===== src/rtl/key_event_controller.sv =====
// key_event_controller: turns debounced key levels into a single round-robin
// stream of PRESS / RELEASE / LONG events with valid/ready and overflow flag.
module key_event_controller #(
  parameter int N_KEYS      = 4,
  parameter int KEY_W       = 2,
  parameter int LONG_CYCLES = 25_000_000,
  parameter int CNT_W       = 25
) (
  input  logic              clock_50,
  input  logic              reset_key,
  input  logic [N_KEYS-1:0] key_level,
  output logic              evt_valid,
  input  logic              evt_ready,
  output logic [KEY_W-1:0]  evt_key,
  output logic [1:0]        evt_type,
  output logic              overflow,
  input  logic              clear_ovf
);
  typedef enum logic [1:0] {S_UP, S_DOWN, S_LONG} state_t;
  localparam logic [1:0] PRESS = 2'd0, RELEASE = 2'd1, LONG_EV = 2'd2;
  localparam logic [CNT_W-1:0] LAST = CNT_W'(LONG_CYCLES - 1);
  state_t            state_q [N_KEYS];
  state_t            state_d [N_KEYS];
  logic [CNT_W-1:0]  cnt_q [N_KEYS];
  logic [CNT_W-1:0]  cnt_d [N_KEYS];
  logic [1:0]        new_t [N_KEYS];
  logic [1:0]        slot_t [N_KEYS];
  logic [1:0]        slot_t_d [N_KEYS];
  logic [N_KEYS-1:0] prev_level, rise, fall, new_v, slot_v, slot_v_d, gnt;
  logic [KEY_W-1:0]  ptr, gnt_key;
  logic              gnt_any, load, drop;

  assign rise = key_level & ~prev_level;
  assign fall = ~key_level & prev_level;
  assign load = !evt_valid || evt_ready;

  // Search starts at the round-robin pointer and wraps once around all keys.
  always_comb begin
    gnt_any = 1'b0;
    gnt_key = '0;
    gnt     = '0;
    for (int j = 0; j < N_KEYS; j++)
      if (!gnt_any && slot_v[(int'(ptr) + j) % N_KEYS]) begin
        gnt_any = 1'b1;
        gnt_key = KEY_W'((int'(ptr) + j) % N_KEYS);
      end
    if (load && gnt_any) gnt[gnt_key] = 1'b1;
  end

  always_comb begin
    drop = 1'b0;
    for (int i = 0; i < N_KEYS; i++) begin
      state_d[i]  = state_q[i];
      cnt_d[i]    = cnt_q[i];
      new_v[i]    = 1'b0;
      new_t[i]    = PRESS;
      slot_v_d[i] = slot_v[i] & ~gnt[i];
      slot_t_d[i] = slot_t[i];
      if (rise[i]) begin
        state_d[i] = S_DOWN;
        cnt_d[i]   = '0;
        new_v[i]   = 1'b1;
      end else if (fall[i]) begin
        state_d[i] = S_UP;
        new_v[i]   = 1'b1;
        new_t[i]   = RELEASE;
      end else if (state_q[i] == S_DOWN && key_level[i]) begin
        if (cnt_q[i] == LAST) begin
          state_d[i] = S_LONG;
          new_v[i]   = 1'b1;
          new_t[i]   = LONG_EV;
        end else
          cnt_d[i] = cnt_q[i] + 1'b1;
      end
      // A slot freed by this cycle's grant may take the new event.
      if (new_v[i]) begin
        if (slot_v[i] && !gnt[i])
          drop = 1'b1;
        else begin
          slot_v_d[i] = 1'b1;
          slot_t_d[i] = new_t[i];
        end
      end
    end
  end

  always_ff @(posedge clock_50 or posedge reset_key)
    if (reset_key) begin
      prev_level <= '0;
      slot_v     <= '0;
      ptr        <= '0;
      evt_valid  <= 1'b0;
      evt_key    <= '0;
      evt_type   <= PRESS;
      overflow   <= 1'b0;
      for (int i = 0; i < N_KEYS; i++) begin
        state_q[i] <= S_UP;
        cnt_q[i]   <= '0;
        slot_t[i]  <= PRESS;
      end
    end else begin
      prev_level <= key_level;
      slot_v     <= slot_v_d;
      overflow   <= drop || (overflow && !clear_ovf);
      for (int i = 0; i < N_KEYS; i++) begin
        state_q[i] <= state_d[i];
        cnt_q[i]   <= cnt_d[i];
        slot_t[i]  <= slot_t_d[i];
      end
      if (load) begin
        evt_valid <= gnt_any;
        if (gnt_any) begin
          evt_key  <= gnt_key;
          evt_type <= slot_t[gnt_key];
          ptr      <= (gnt_key == KEY_W'(N_KEYS - 1)) ? '0 : gnt_key + 1'b1;
        end
      end
    end
endmodule


===== config.mk =====
export PLATFORM = asap7
export DESIGN_NAME = key_event_controller
export DESIGN_NICKNAME = d
export VERILOG_FILES = /design/src/rtl/key_event_controller.sv
export SDC_FILE = /design/constraint.sdc
export NUM_CORES = 1
export LEC_CHECK = 0
export ABC_AREA = 1
export BUFFER_PORTS_ARGS = -buffer_cell BUFx4_ASAP7_75t_R
export CAP_MARGIN = 20
export CORE_UTILIZATION = 57
export CORNER = BC
export CTS_BUF_LIST = BUFx16f_ASAP7_75t_R
export CTS_CLUSTER_SIZE = 20
export DETAILED_ROUTE_END_ITERATION = 8
export PLACE_DENSITY = 0.78
export SYNTH_ARGS = -nofsm -noshare
export SYNTH_HDL_FRONTEND = slang
export SYNTH_SLANG_ARGS = --single-unit

===== constraint.sdc =====
# times in ps, capacitances in fF
create_clock -name clock_50 -period 290 [get_ports clock_50]
set_clock_uncertainty 15 [all_clocks]
set_input_delay 29 -clock clock_50 [delete_from_list [all_inputs] [get_ports clock_50]]
set_output_delay 29 -clock clock_50 [all_outputs]
set_load 5 [all_outputs]

===== asap7_excerpts/config.mk =====
# Excerpt of asap7/config.mk
# A value set with ?= is a default, which the design's own settings replace.
export DONT_USE_CELLS          = *x1p*_ASAP7* *xp*_ASAP7*
export DONT_USE_CELLS          += SDF* ICG*
export MIN_ROUTING_LAYER       ?= M2
export MIN_CLK_ROUTING_LAYER   ?= M4
export MAX_ROUTING_LAYER       ?= M7

===== asap7_excerpts/tech.lef =====
# Excerpt of asap7/lef/asap7_tech_1x_201209.lef
LAYER M1
  TYPE ROUTING ;
  DIRECTION VERTICAL ;
  PITCH 0.036 ;
  WIDTH 0.018 ;
END M1
LAYER M2
  TYPE ROUTING ;
  DIRECTION HORIZONTAL ;
  WIDTH 0.018 ;
  PITCH 0.045 0.036 ;
END M2
LAYER M3
  TYPE ROUTING ;
  DIRECTION VERTICAL ;
  PITCH 0.036 ;
  WIDTH 0.018 ;
END M3
LAYER M4
  TYPE ROUTING ;
  DIRECTION HORIZONTAL ;
  PITCH 0.048 ;
  WIDTH 0.024 ;
END M4
LAYER M5
  TYPE ROUTING ;
  DIRECTION VERTICAL ;
  PITCH 0.048 ;
  WIDTH 0.024 ;
END M5
LAYER M6
  TYPE ROUTING ;
  DIRECTION HORIZONTAL ;
  PITCH 0.064 ;
  WIDTH 0.032 ;
END M6
LAYER M7
  TYPE ROUTING ;
  DIRECTION VERTICAL ;
  PITCH 0.064 ;
  WIDTH 0.032 ;
  TYPE ROUTING ;
  DIRECTION VERTICAL ;
END M7
# Excerpt of asap7/lef/asap7sc7p5t_28_R_1x_220121a.lef
SITE asap7sc7p5t
  CLASS CORE ;
  SIZE 0.054 BY 0.270 ;
END asap7sc7p5t

===== asap7_excerpts/setRC.tcl =====
# Excerpt of asap7/setRC.tcl
# Resistance in kohm and capacitance in fF, per um of wire. Final timing uses extracted values instead.
set_layer_rc -layer M2 -resistance 4.62311E-02 -capacitance 1.84542E-01
set_layer_rc -layer M3 -resistance 3.63251E-02 -capacitance 1.53955E-01
set_layer_rc -layer M4 -resistance 2.03083E-02 -capacitance 1.89434E-01
set_layer_rc -layer M5 -resistance 1.93005E-02 -capacitance 1.71593E-01
set_layer_rc -layer M6 -resistance 1.18619E-02 -capacitance 1.76146E-01
set_layer_rc -layer M7 -resistance 1.25311E-02 -capacitance 1.47030E-01
set_wire_rc -signal -resistance 3.23151E-02 -capacitance 1.73323E-01
set_wire_rc -clock -resistance 5.13971E-02 -capacitance 1.44549E-01

===== asap7_excerpts/cells.lib =====
/* An excerpt, not the whole library; the values are those that the flow read. It holds, for a
   selection of cell families, the type with the most instances after synthesis. It also covers part
   of the worst setup path after layout. Some of that path's arcs have their delay table, with only
   the index points near the path's slews and loads. All files have the units and conditions of the
   first. Other cells, attributes and tables are omitted. */
/* asap7/lib/NLDM/asap7sc7p5t_INVBUF_RVT_FF_nldm_220122.lib.gz */
library (asap7sc7p5t_INVBUF_RVT_FF_nldm_211120) {
  delay_model : table_lookup;
  capacitive_load_unit (1,ff);
  leakage_power_unit : "1pW";
  time_unit : "1ps";
  voltage_unit : "1V";
  input_threshold_pct_fall : 50;
  input_threshold_pct_rise : 50;
  nom_temperature : 0;
  nom_voltage : 0.77;
  output_threshold_pct_fall : 50;
  output_threshold_pct_rise : 50;
  slew_lower_threshold_pct_fall : 10;
  slew_lower_threshold_pct_rise : 10;
  slew_upper_threshold_pct_fall : 90;
  slew_upper_threshold_pct_rise : 90;
  operating_conditions (PVT_0P77V_0C) {
    process : 1;
    temperature : 0;
    voltage : 0.77;
  }
  lu_table_template (delay_template_7x7_x1) {
    variable_1 : input_net_transition;
    variable_2 : total_output_net_capacitance;
  }
  cell (BUFx6f_ASAP7_75t_R) {
    area : 0.1458;
    pin (Y) {
      direction : output;
      function : "A";
      timing () {
        related_pin : "A";
        timing_sense : positive_unate;
        timing_type : combinational;
        cell_rise (delay_template_7x7_x1) {
          index_1 ("10, 20, 40");
          index_2 ("23.04, 46.08");
          values ( \
            "22.7503, 33.1754", \
            "25.3504, 35.7968", \
            "28.9429, 39.4394" \
          );
        }
      }
    }
    pin (A) {
      direction : input;
      capacitance : 1.33316;
    }
  }
  cell (INVx1_ASAP7_75t_R) {
    area : 0.04374;
    leakage_power () {
      value : 32.6162;
    }
    pin (Y) {
      direction : output;
      function : "!A";
    }
    pin (A) {
      direction : input;
      capacitance : 0.683716;
    }
  }
  cell (INVx2_ASAP7_75t_R) {
    area : 0.05832;
    pin (Y) {
      direction : output;
      function : "!A";
      timing () {
        related_pin : "A";
        timing_sense : negative_unate;
        timing_type : combinational;
        cell_rise (delay_template_7x7_x1) {
          index_1 ("20, 40, 80");
          index_2 ("5.76, 11.52, 23.04, 46.08");
          values ( \
            "15.8389, 23.4689, 38.5453, 68.7406", \
            "21.1601, 30.3434, 45.7047, 75.9444", \
            "28.4331, 40.8575, 59.4439, 89.9515" \
          );
        }
      }
    }
    pin (A) {
      direction : input;
      capacitance : 1.32045;
    }
  }
  cell (INVx5_ASAP7_75t_R) {
    area : 0.10206;
    pin (Y) {
      direction : output;
      function : "!A";
      timing () {
        related_pin : "A";
        timing_sense : negative_unate;
        timing_type : combinational;
        cell_fall (delay_template_7x7_x1) {
          index_1 ("10, 20, 40, 80");
          index_2 ("2.88, 5.76, 11.52, 23.04");
          values ( \
            "5.29277, 7.09776, 9.98421, 15.3838", \
            "6.59726, 9.01964, 12.7441, 18.609", \
            "8.20061, 11.4463, 16.4159, 24.1455", \
            "10.0308, 14.3484, 21.0467, 31.2758" \
          );
        }
      }
    }
    pin (A) {
      direction : input;
      capacitance : 3.22842;
    }
  }
}
/* asap7/lib/NLDM/asap7sc7p5t_OA_RVT_FF_nldm_211120.lib.gz */
library (asap7sc7p5t_OA_RVT_FF_nldm_211120) {
  lu_table_template (delay_template_7x7_x1) {
    variable_1 : input_net_transition;
    variable_2 : total_output_net_capacitance;
  }
  cell (OAI21x1_ASAP7_75t_R) {
    area : 0.11664;
    pin (Y) {
      direction : output;
      function : "(!A1 * !A2) + (!B)";
      timing () {
        related_pin : "A1";
        timing_sense : negative_unate;
        timing_type : combinational;
        cell_fall (delay_template_7x7_x1) {
          index_1 ("20, 40, 80");
          index_2 ("5.76, 11.52, 23.04");
          values ( \
            "18.9553, 30.5535, 53.5439", \
            "22.4005, 34.5899, 57.5673", \
            "27.3377, 41.3182, 65.6091" \
          );
        }
      }
    }
    pin (A1) {
      direction : input;
      capacitance : 1.23921;
    }
    pin (A2) {
      direction : input;
      capacitance : 1.07892;
    }
    pin (B) {
      direction : input;
      capacitance : 1.37889;
    }
  }
}
/* asap7/lib/NLDM/asap7sc7p5t_SIMPLE_RVT_FF_nldm_211120.lib.gz */
library (asap7sc7p5t_SIMPLE_RVT_FF_nldm_250407) {
  lu_table_template (delay_template_7x7) {
    variable_1 : input_net_transition;
    variable_2 : total_output_net_capacitance;
  }
  cell (AND3x1_ASAP7_75t_R) {
    area : 0.08748;
    cell_leakage_power : 64.4823;
    leakage_power () {
      value : 64.4823;
    }
    pin (Y) {
      direction : output;
      function : "(A * B * C)";
    }
    pin (A) {
      direction : input;
      capacitance : 0.653322;
    }
    pin (B) {
      direction : input;
      capacitance : 0.612447;
    }
    pin (C) {
      direction : input;
      capacitance : 0.645417;
    }
  }
  cell (NAND2x1_ASAP7_75t_R) {
    area : 0.08748;
    cell_leakage_power : 73.0228;
    leakage_power () {
      value : 73.0228;
    }
    pin (Y) {
      direction : output;
      function : "(!A) + (!B)";
    }
    pin (A) {
      direction : input;
      capacitance : 1.07898;
    }
    pin (B) {
      direction : input;
      capacitance : 1.08055;
    }
  }
  cell (NAND2x2_ASAP7_75t_R) {
    area : 0.1458;
    pin (Y) {
      direction : output;
      function : "(!A) + (!B)";
      timing () {
        related_pin : "B";
        timing_sense : negative_unate;
        timing_type : combinational;
        cell_fall (delay_template_7x7) {
          index_1 ("10, 20, 40");
          index_2 ("2.88, 5.76, 11.52");
          values ( \
            "8.18775, 11.2237, 17.1119", \
            "10.1078, 13.9841, 20.1783", \
            "12.4305, 17.5801, 25.558" \
          );
        }
      }
    }
    pin (A) {
      direction : input;
      capacitance : 2.09909;
    }
    pin (B) {
      direction : input;
      capacitance : 2.22176;
    }
  }
  cell (NOR2x1_ASAP7_75t_R) {
    area : 0.08748;
    cell_leakage_power : 45.8729;
    leakage_power () {
      value : 45.8729;
    }
    pin (Y) {
      direction : output;
      function : "(!A * !B)";
      timing () {
        related_pin : "A";
        timing_sense : negative_unate;
        timing_type : combinational;
        cell_rise (delay_template_7x7) {
          index_1 ("10, 20");
          index_2 ("2.88, 5.76");
          values ( \
            "13.8263, 21.2394", \
            "16.2116, 23.694" \
          );
        }
      }
    }
    pin (A) {
      direction : input;
      capacitance : 1.08944;
    }
    pin (B) {
      direction : input;
      capacitance : 1.10419;
    }
  }
}
/* asap7/lib/NLDM/asap7sc7p5t_SEQ_RVT_FF_nldm_220123.lib */
library (asap7sc7p5t_SEQ_RVT_FF_nldm_220123) {
  lu_table_template (delay_template_7x7) {
    variable_1 : input_net_transition;
    variable_2 : total_output_net_capacitance;
  }
  cell (DFFASRHQNx1_ASAP7_75t_R) {
    area : 0.37908;
    leakage_power () {
      value : 190.671;
    }
    pin (QN) {
      direction : output;
      function : "IQN";
      timing () {
        related_pin : "CLK";
        timing_sense : non_unate;
        timing_type : rising_edge;
        cell_rise (delay_template_7x7) {
          index_1 ("5, 10");
          index_2 ("0.72, 1.44");
          values ( \
            "36.9439, 40.4758", \
            "38.459, 42.001" \
          );
        }
      }
    }
    pin (CLK) {
      direction : input;
      capacitance : 0.503152;
    }
    pin (D) {
      direction : input;
      capacitance : 0.623429;
    }
    pin (RESETN) {
      direction : input;
      capacitance : 0.802909;
    }
    pin (SETN) {
      direction : input;
      capacitance : 1.16446;
    }
    ff (IQN,IQNN) {
      clear : "!SETN";
      clocked_on : "CLK";
      next_state : "!D";
      preset : "!RESETN";
    }
  }
}

== Cells and area after synthesis, for the excerpt's cell types ==
{| class="wikitable"
|+ Instances and area
! cell type !! count !! area (um^2)
|-
| DFFASRHQNx1 || 132 || 50.039
|-
| INVx1 || 132 || 5.774
|-
| NOR2x1 || 121 || 10.585
|-
| NAND2x1 || 112 || 9.798
|-
| AND3x1 || 65 || 5.686
|-
| OAI21x1 || 62 || 7.232
|-
| NAND2x2 || 7 || 1.021
|-
| INVx2 || 6 || 0.350
|-
| BUFx6f || 1 || 0.146
|-
| INVx5 || 1 || 0.102
|-
| types not in the excerpt (22) || 279 || 30.808
|-
| all cells || 918 || 121.539
|}

== Slew, load and delay along the final worst setup path ==
With extracted wires. A load is pins plus wire; the timer also models wire resistance, so a delay can differ from the table's value at that load.

* Path kind: reg2reg
* Clock arrival at the launching flip-flop: 44.5 ps

{| class="wikitable"
|+ Arc by arc
! cell type !! pins !! edges !! wire delay to the input (ps) !! input transition (ps) !! fanout !! output load (fF) !! arc delay (ps)
|-
| DFFASRHQNx1 || CLK -> QN || rise -> rise || 0.0 || 8.4 || 1 || 1.37 || 41.1
|-
| BUFx6f || A -> Y || rise -> rise || 0.1 || 17.8 || 17 || 23.70 || 23.6
|-
| INVx5 || A -> Y || rise -> fall || 2.9 || 30.6 || 8 || 8.97 || 12.5
|-
| NAND2x1 || A -> Y || fall -> rise || 0.4 || 17.0 || 1 || 2.34 || 16.2
|-
| NAND2x2 || B -> Y || rise -> fall || 0.2 || 23.6 || 4 || 4.41 || 12.6
|-
| NOR2x1 || A -> Y || fall -> rise || 0.3 || 17.3 || 2 || 3.00 || 15.8
|-
| INVx1 || A -> Y || rise -> fall || 0.1 || 22.5 || 1 || 0.63 || 7.3
|-
| OA21x2 || A1 -> Y || fall -> fall || 0.0 || 8.4 || 6 || 8.06 || 26.2
|-
| INVx2 || A -> Y || fall -> rise || 2.1 || 27.0 || 10 || 11.88 || 25.7
|-
| OAI21x1 || A1 -> Y || rise -> fall || 0.9 || 41.2 || 6 || 6.68 || 23.9
|-
| NOR2x1 || B -> Y || fall -> rise || 0.9 || 38.6 || 1 || 1.07 || 13.1
|-
| NOR2x1 || A -> Y || rise -> fall || 0.0 || 16.6 || 1 || 1.07 || 11.0
|-
| NAND2x1 || A -> Y || fall -> rise || 0.0 || 11.6 || 1 || 0.67 || 9.7
|}

* Arrival: 291.3 ps
* Required time: 304.5 ps
* Path slack: 13.2 ps

==> impl_metrics.py <==
metrics = {
    "status": {
        "outcome": "completed",
    },
    "power_and_ir_drop": {
        "sw_frac_of_total": 0.401,
        "powerDensity_nw_per_um2": 16000,
        "power.share.combinational": 0.354,
        "netSwitchingPower_mw": 0.897,
        "pleak_nw": 68.6,
        "power.internal_mw": 1.34,
        "vdd_drop_max_mv": 10.0,
        "power.clock.fraction": 0.403,
        "p_seq_frac": 0.244,
    },
    "logic_synthesis": {
        "yosysWarningCount": 1,
        "ys_ff_latch": 132,
        "mappedNetlistArea_um2": 122,
        "synth-seq-area-share": 0.412,
        "synth.lib_cells_used.distinct": 32,
        "synth.avg_cell_area_um2": 0.132,
        "post_synth_inst_count": 918,
    },
    "drt": {
        "m3WireLength_um": 991,
        "routedWlPerCell_um": 1.61,
        "vias": 8001,
        "detail_route.first_pass.iterations": 4,
        "total_routed_wire_length_on_the_m2_layer_um": 802,
        "drcViolationCount": 0,
        "routed-wl-m4_um": 145,
        "final_antenna_net_count": 0,
        "viasPerCell": 6.58,
        "detailedRoute.firstIterationViolations": 104,
        "drt-total-wl_um": 1960,
    },
    "die": {
        "ioPinCount": 14,
        "die_width_um": 16.6,
        "dieHeight_um": 16.6,
        "initial_utilization": 0.585,
        "placeableCoreArea_um2": 208,
        "die_area_um2": 276,
        "placement_rows": 53,
    },
    "setup_path": {
        "cp.arrival_ps": 291,
        "timing.critical_path.required_ps": 305,
        "rr_endpoint": "overflow$_DFF_PP0_",
        "crit_path_max_incr_delay_ps": 41,
        "setup.worst_path.start": "ptr[0]$_DFFE_PP0P_",
        "crit_end": "overflow$_DFF_PP0_",
        "crit-reg2reg-launch": "ptr[0]$_DFFE_PP0P_",
        "critical_path.endpoint_type": "register",
        "crit_fanout": 17,
        "timing.reg2reg.setup_slack_ps": 13,
        "critical_path_class": "reg -> reg",
        "crit_top_cell": "NOR2x1_ASAP7_75t_R",
        "critPathLaunchType": "register",
        "worst_path_max_delay_cell": "DFFASRHQNx1_ASAP7_75t_R",
        "path_cells": "BUFx6f > INVx5 > NAND2x1 > NAND2x2 > NOR2x1 > INVx1 > OA21x2 > INVx2 > OAI21x1 > NOR2x1 > NOR2x1 > NAND2x1",
        "reg2regPathDepth": 12,
    },
    "sta": {
        "worst_slew_pin_slew_ps": 115,
        "worst_hold_slack_ps": 1.64,
        "final-hold-violation-count": 0,
        "setup_total_negative_slack_ps": 0,
        "rsz0062_at_grt": "false",
        "postLayoutSetupSlackWorst_ps": 13.2,
        "worst_slew_margin_rel": 0.641,
        "period_needed_ps": 277,
        "timing.fmax_ghz": 3.61,
        "max_slew_violations": 0,
        "setup_viol_count_final": 0,
        "fin_crit_sh": 0.954,
    },
    "final_layout": {
        "area_used_by_multi_input_combinational_logic_um2": 63.7,
        "antenna_cells": 0,
        "regArea_um2": 50.0,
        "flow.area_growth_from_synthesis_pct": 15.0,
        "fin_nets": 1106,
        "drive_above_1_share": 0.168,
        "non_filler_instance_count_after_layout": 1216,
        "fillers": 1120,
        "postLayoutCoreUtil": 0.672,
        "mostFrequentLayoutCells": "132 x DFFASRHQNx1_ASAP7_75t_R, 132 x TIEHIx1_ASAP7_75t_R, 131 x INVx1_ASAP7_75t_R, 121 x NOR2x1_ASAP7_75t_R, 112 x NAND2x1_ASAP7_75t_R",
    },
    "placement": {
        "dp.final_hpwl_um": 1440,
        "placedCellCount": 1169,
        "routabilityCongestion": 0.605,
        "port_buffers": 13,
        "dp_worst_setup_slack_ps": 13.9,
    },
    "worst_hold_path": {
        "worst_hold_path_type": "in -> async",
    },
    "clock_tree": {
        "clkTransAtPathRegs_ps": 10,
        "clockRootBuffer": "BUFx16f_ASAP7_75t_R",
        "clkSinkCount": 132,
        "cts-root-to-sink-buffers": 2,
        "cts-buffers-inserted": 17,
        "htreeDepth": 4,
        "clk_latency_ps": 55,
        "cts_tree": "built",
    },
    "grt": {
        "grt_first_pass_wirelength_um": 3340,
        "grt_pass1_vias": 7429,
        "gr-usage-all-layers": 0.0890,
        "pin_count_of_the_biggest_net_entering_global_routing": 53,
        "grt_overflow": 0,
    },
    "flow_run": {
        "cap_viol_max_count": 0,
    },
}
==> timing repair <==
action,in CTS,in global routing
setup endpoints to repair,0,2
gates resized for setup,0,1
hold endpoints to repair,43,0
setup buffers,0,2
hold buffers,14,0
==> metal layers <==
| metal | track usage | part of all wire | vias to the layer above |
|---|---|---|---|
| M4 | 0.0253 | 0.074 | 19 |
| M7 | 0 | 0 | - |
| M5 | 0.0147 | 0.010 | 0 |
| M3 | 0.177 | 0.51 | 323 |
| M6 | 0 | 0 | 0 |
| M2 | 0.218 | 0.41 | 4444 |
| M1 | - | - | 3215 |
==> sequential cells by signal, indices dropped and copies added, names as in the netlist <==
name	cells
cnt_q	100
evt_key	2
evt_type	2
evt_valid	1
overflow	1
prev_level	4
ptr	2
slot_t	8
slot_v	4
state_q	8
==> power by group through the flow <==
| stage | clock network, mW | logic (mW) | registers (mW) |
|---|---|---|---|
| 4_1_cts | 0.903 | 0.773 | 0.545 |
| 3_3_place_gp | 0 | 0.763 | 0.553 |
| 6_report | 0.901 | 0.791 | 0.545 |
| 3_5_place_dp | 0 | 0.767 | 0.553 |
| 2_1_floorplan | 0 | 0.691 | 0.543 |
| 5_1_grt | 0.930 | 0.831 | 0.548 |
==> cells by family (layout without fill, tap and decap cells) <==
| kind of cell | count (synthesis) | in the layout | synth area share |
|---|---|---|---|
| other | 1 | 132 | 0.000360 |
| buffers and inverters | 155 | 216 | 0.0635 |
| DFF | 132 | 132 | 0.412 |
| AOI/OAI and AO/OA | 200 | 200 | 0.185 |
| xor gates and xnor gates | 3 | 3 | 0.00396 |
| and+or+nand+nor | 427 | 427 | 0.336 |
==> worst min-delay path by stage <==
stage,from,to,slack [ps],cells after the start
5_1_grt,evt_ready,evt_valid$_DFFE_PP0P_,0.2,4
2_1_floorplan,key_level[0],prev_level[0]$_DFF_PP0_,4,0
4_1_cts,evt_ready,evt_valid$_DFFE_PP0P_,2,4
3_3_place_gp,key_level[2],prev_level[2]$_DFF_PP0_,22,1
3_5_place_dp,key_level[2],prev_level[2]$_DFF_PP0_,22,1
6_report,reset_key,cnt_q[4]$_DFFE_PP0P_,2,3
==> synth_stat cells (all sizes together) <==
library cell	n	share of area
INV	139	0.051
DFFASRHQN	132	0.41
NOR2	123	0.089
NAND2	119	0.089
AND3	65	0.047
OAI21	62	0.060
AOI21	45	0.043
AND2	44	0.032
AO21	44	0.032
OA21	33	0.028
NAND3	18	0.024
BUF	16	0.012
NOR3	16	0.021
AND4	14	0.012
OR4	12	0.010
AOI211	11	0.016
OR2	11	0.0079
AOI221	3	0.0050
OR3	3	0.0022
AND5	2	0.0019
OA211	2	0.0019
XOR2	2	0.0026
TIEHI	1	0.00036
XNOR2	1	0.0013
==> metrics by stage <==
stage / power, mW / instance area (um2)
6_report: 2.24 / 140
5_1_grt: 2.31 / 140
4_1_cts: 2.22 / 140
3_5_place_dp: 1.32 / 132
3_3_place_gp: 1.32 / 132
2_1_floorplan: 1.23 / 127
==> layout make-up <==
class / count / share of cell area
Timing Repair Buffer: 46 / 0.0304
Tie cell: 132 / 0.0413
Multi-Input combinational cell: 630 / 0.456
Inverter: 139 / 0.0449
Sequential cell: 132 / 0.358
Tap cell: 106 / 0.0221
Clock inverter: 14 / 0.00793
Clock buffer: 17 / 0.0390
==> critical path, delay by kind of cell (launching register included) <==
family                 cells  cell delay (ps)
AND/OR/NAND/NOR            6               78
AO/OA/AOI/OAI              2               50
flip-flops                 1               41
buffers and inverters      4               69
No activity file was read; power rests on OpenSTA's default activity.
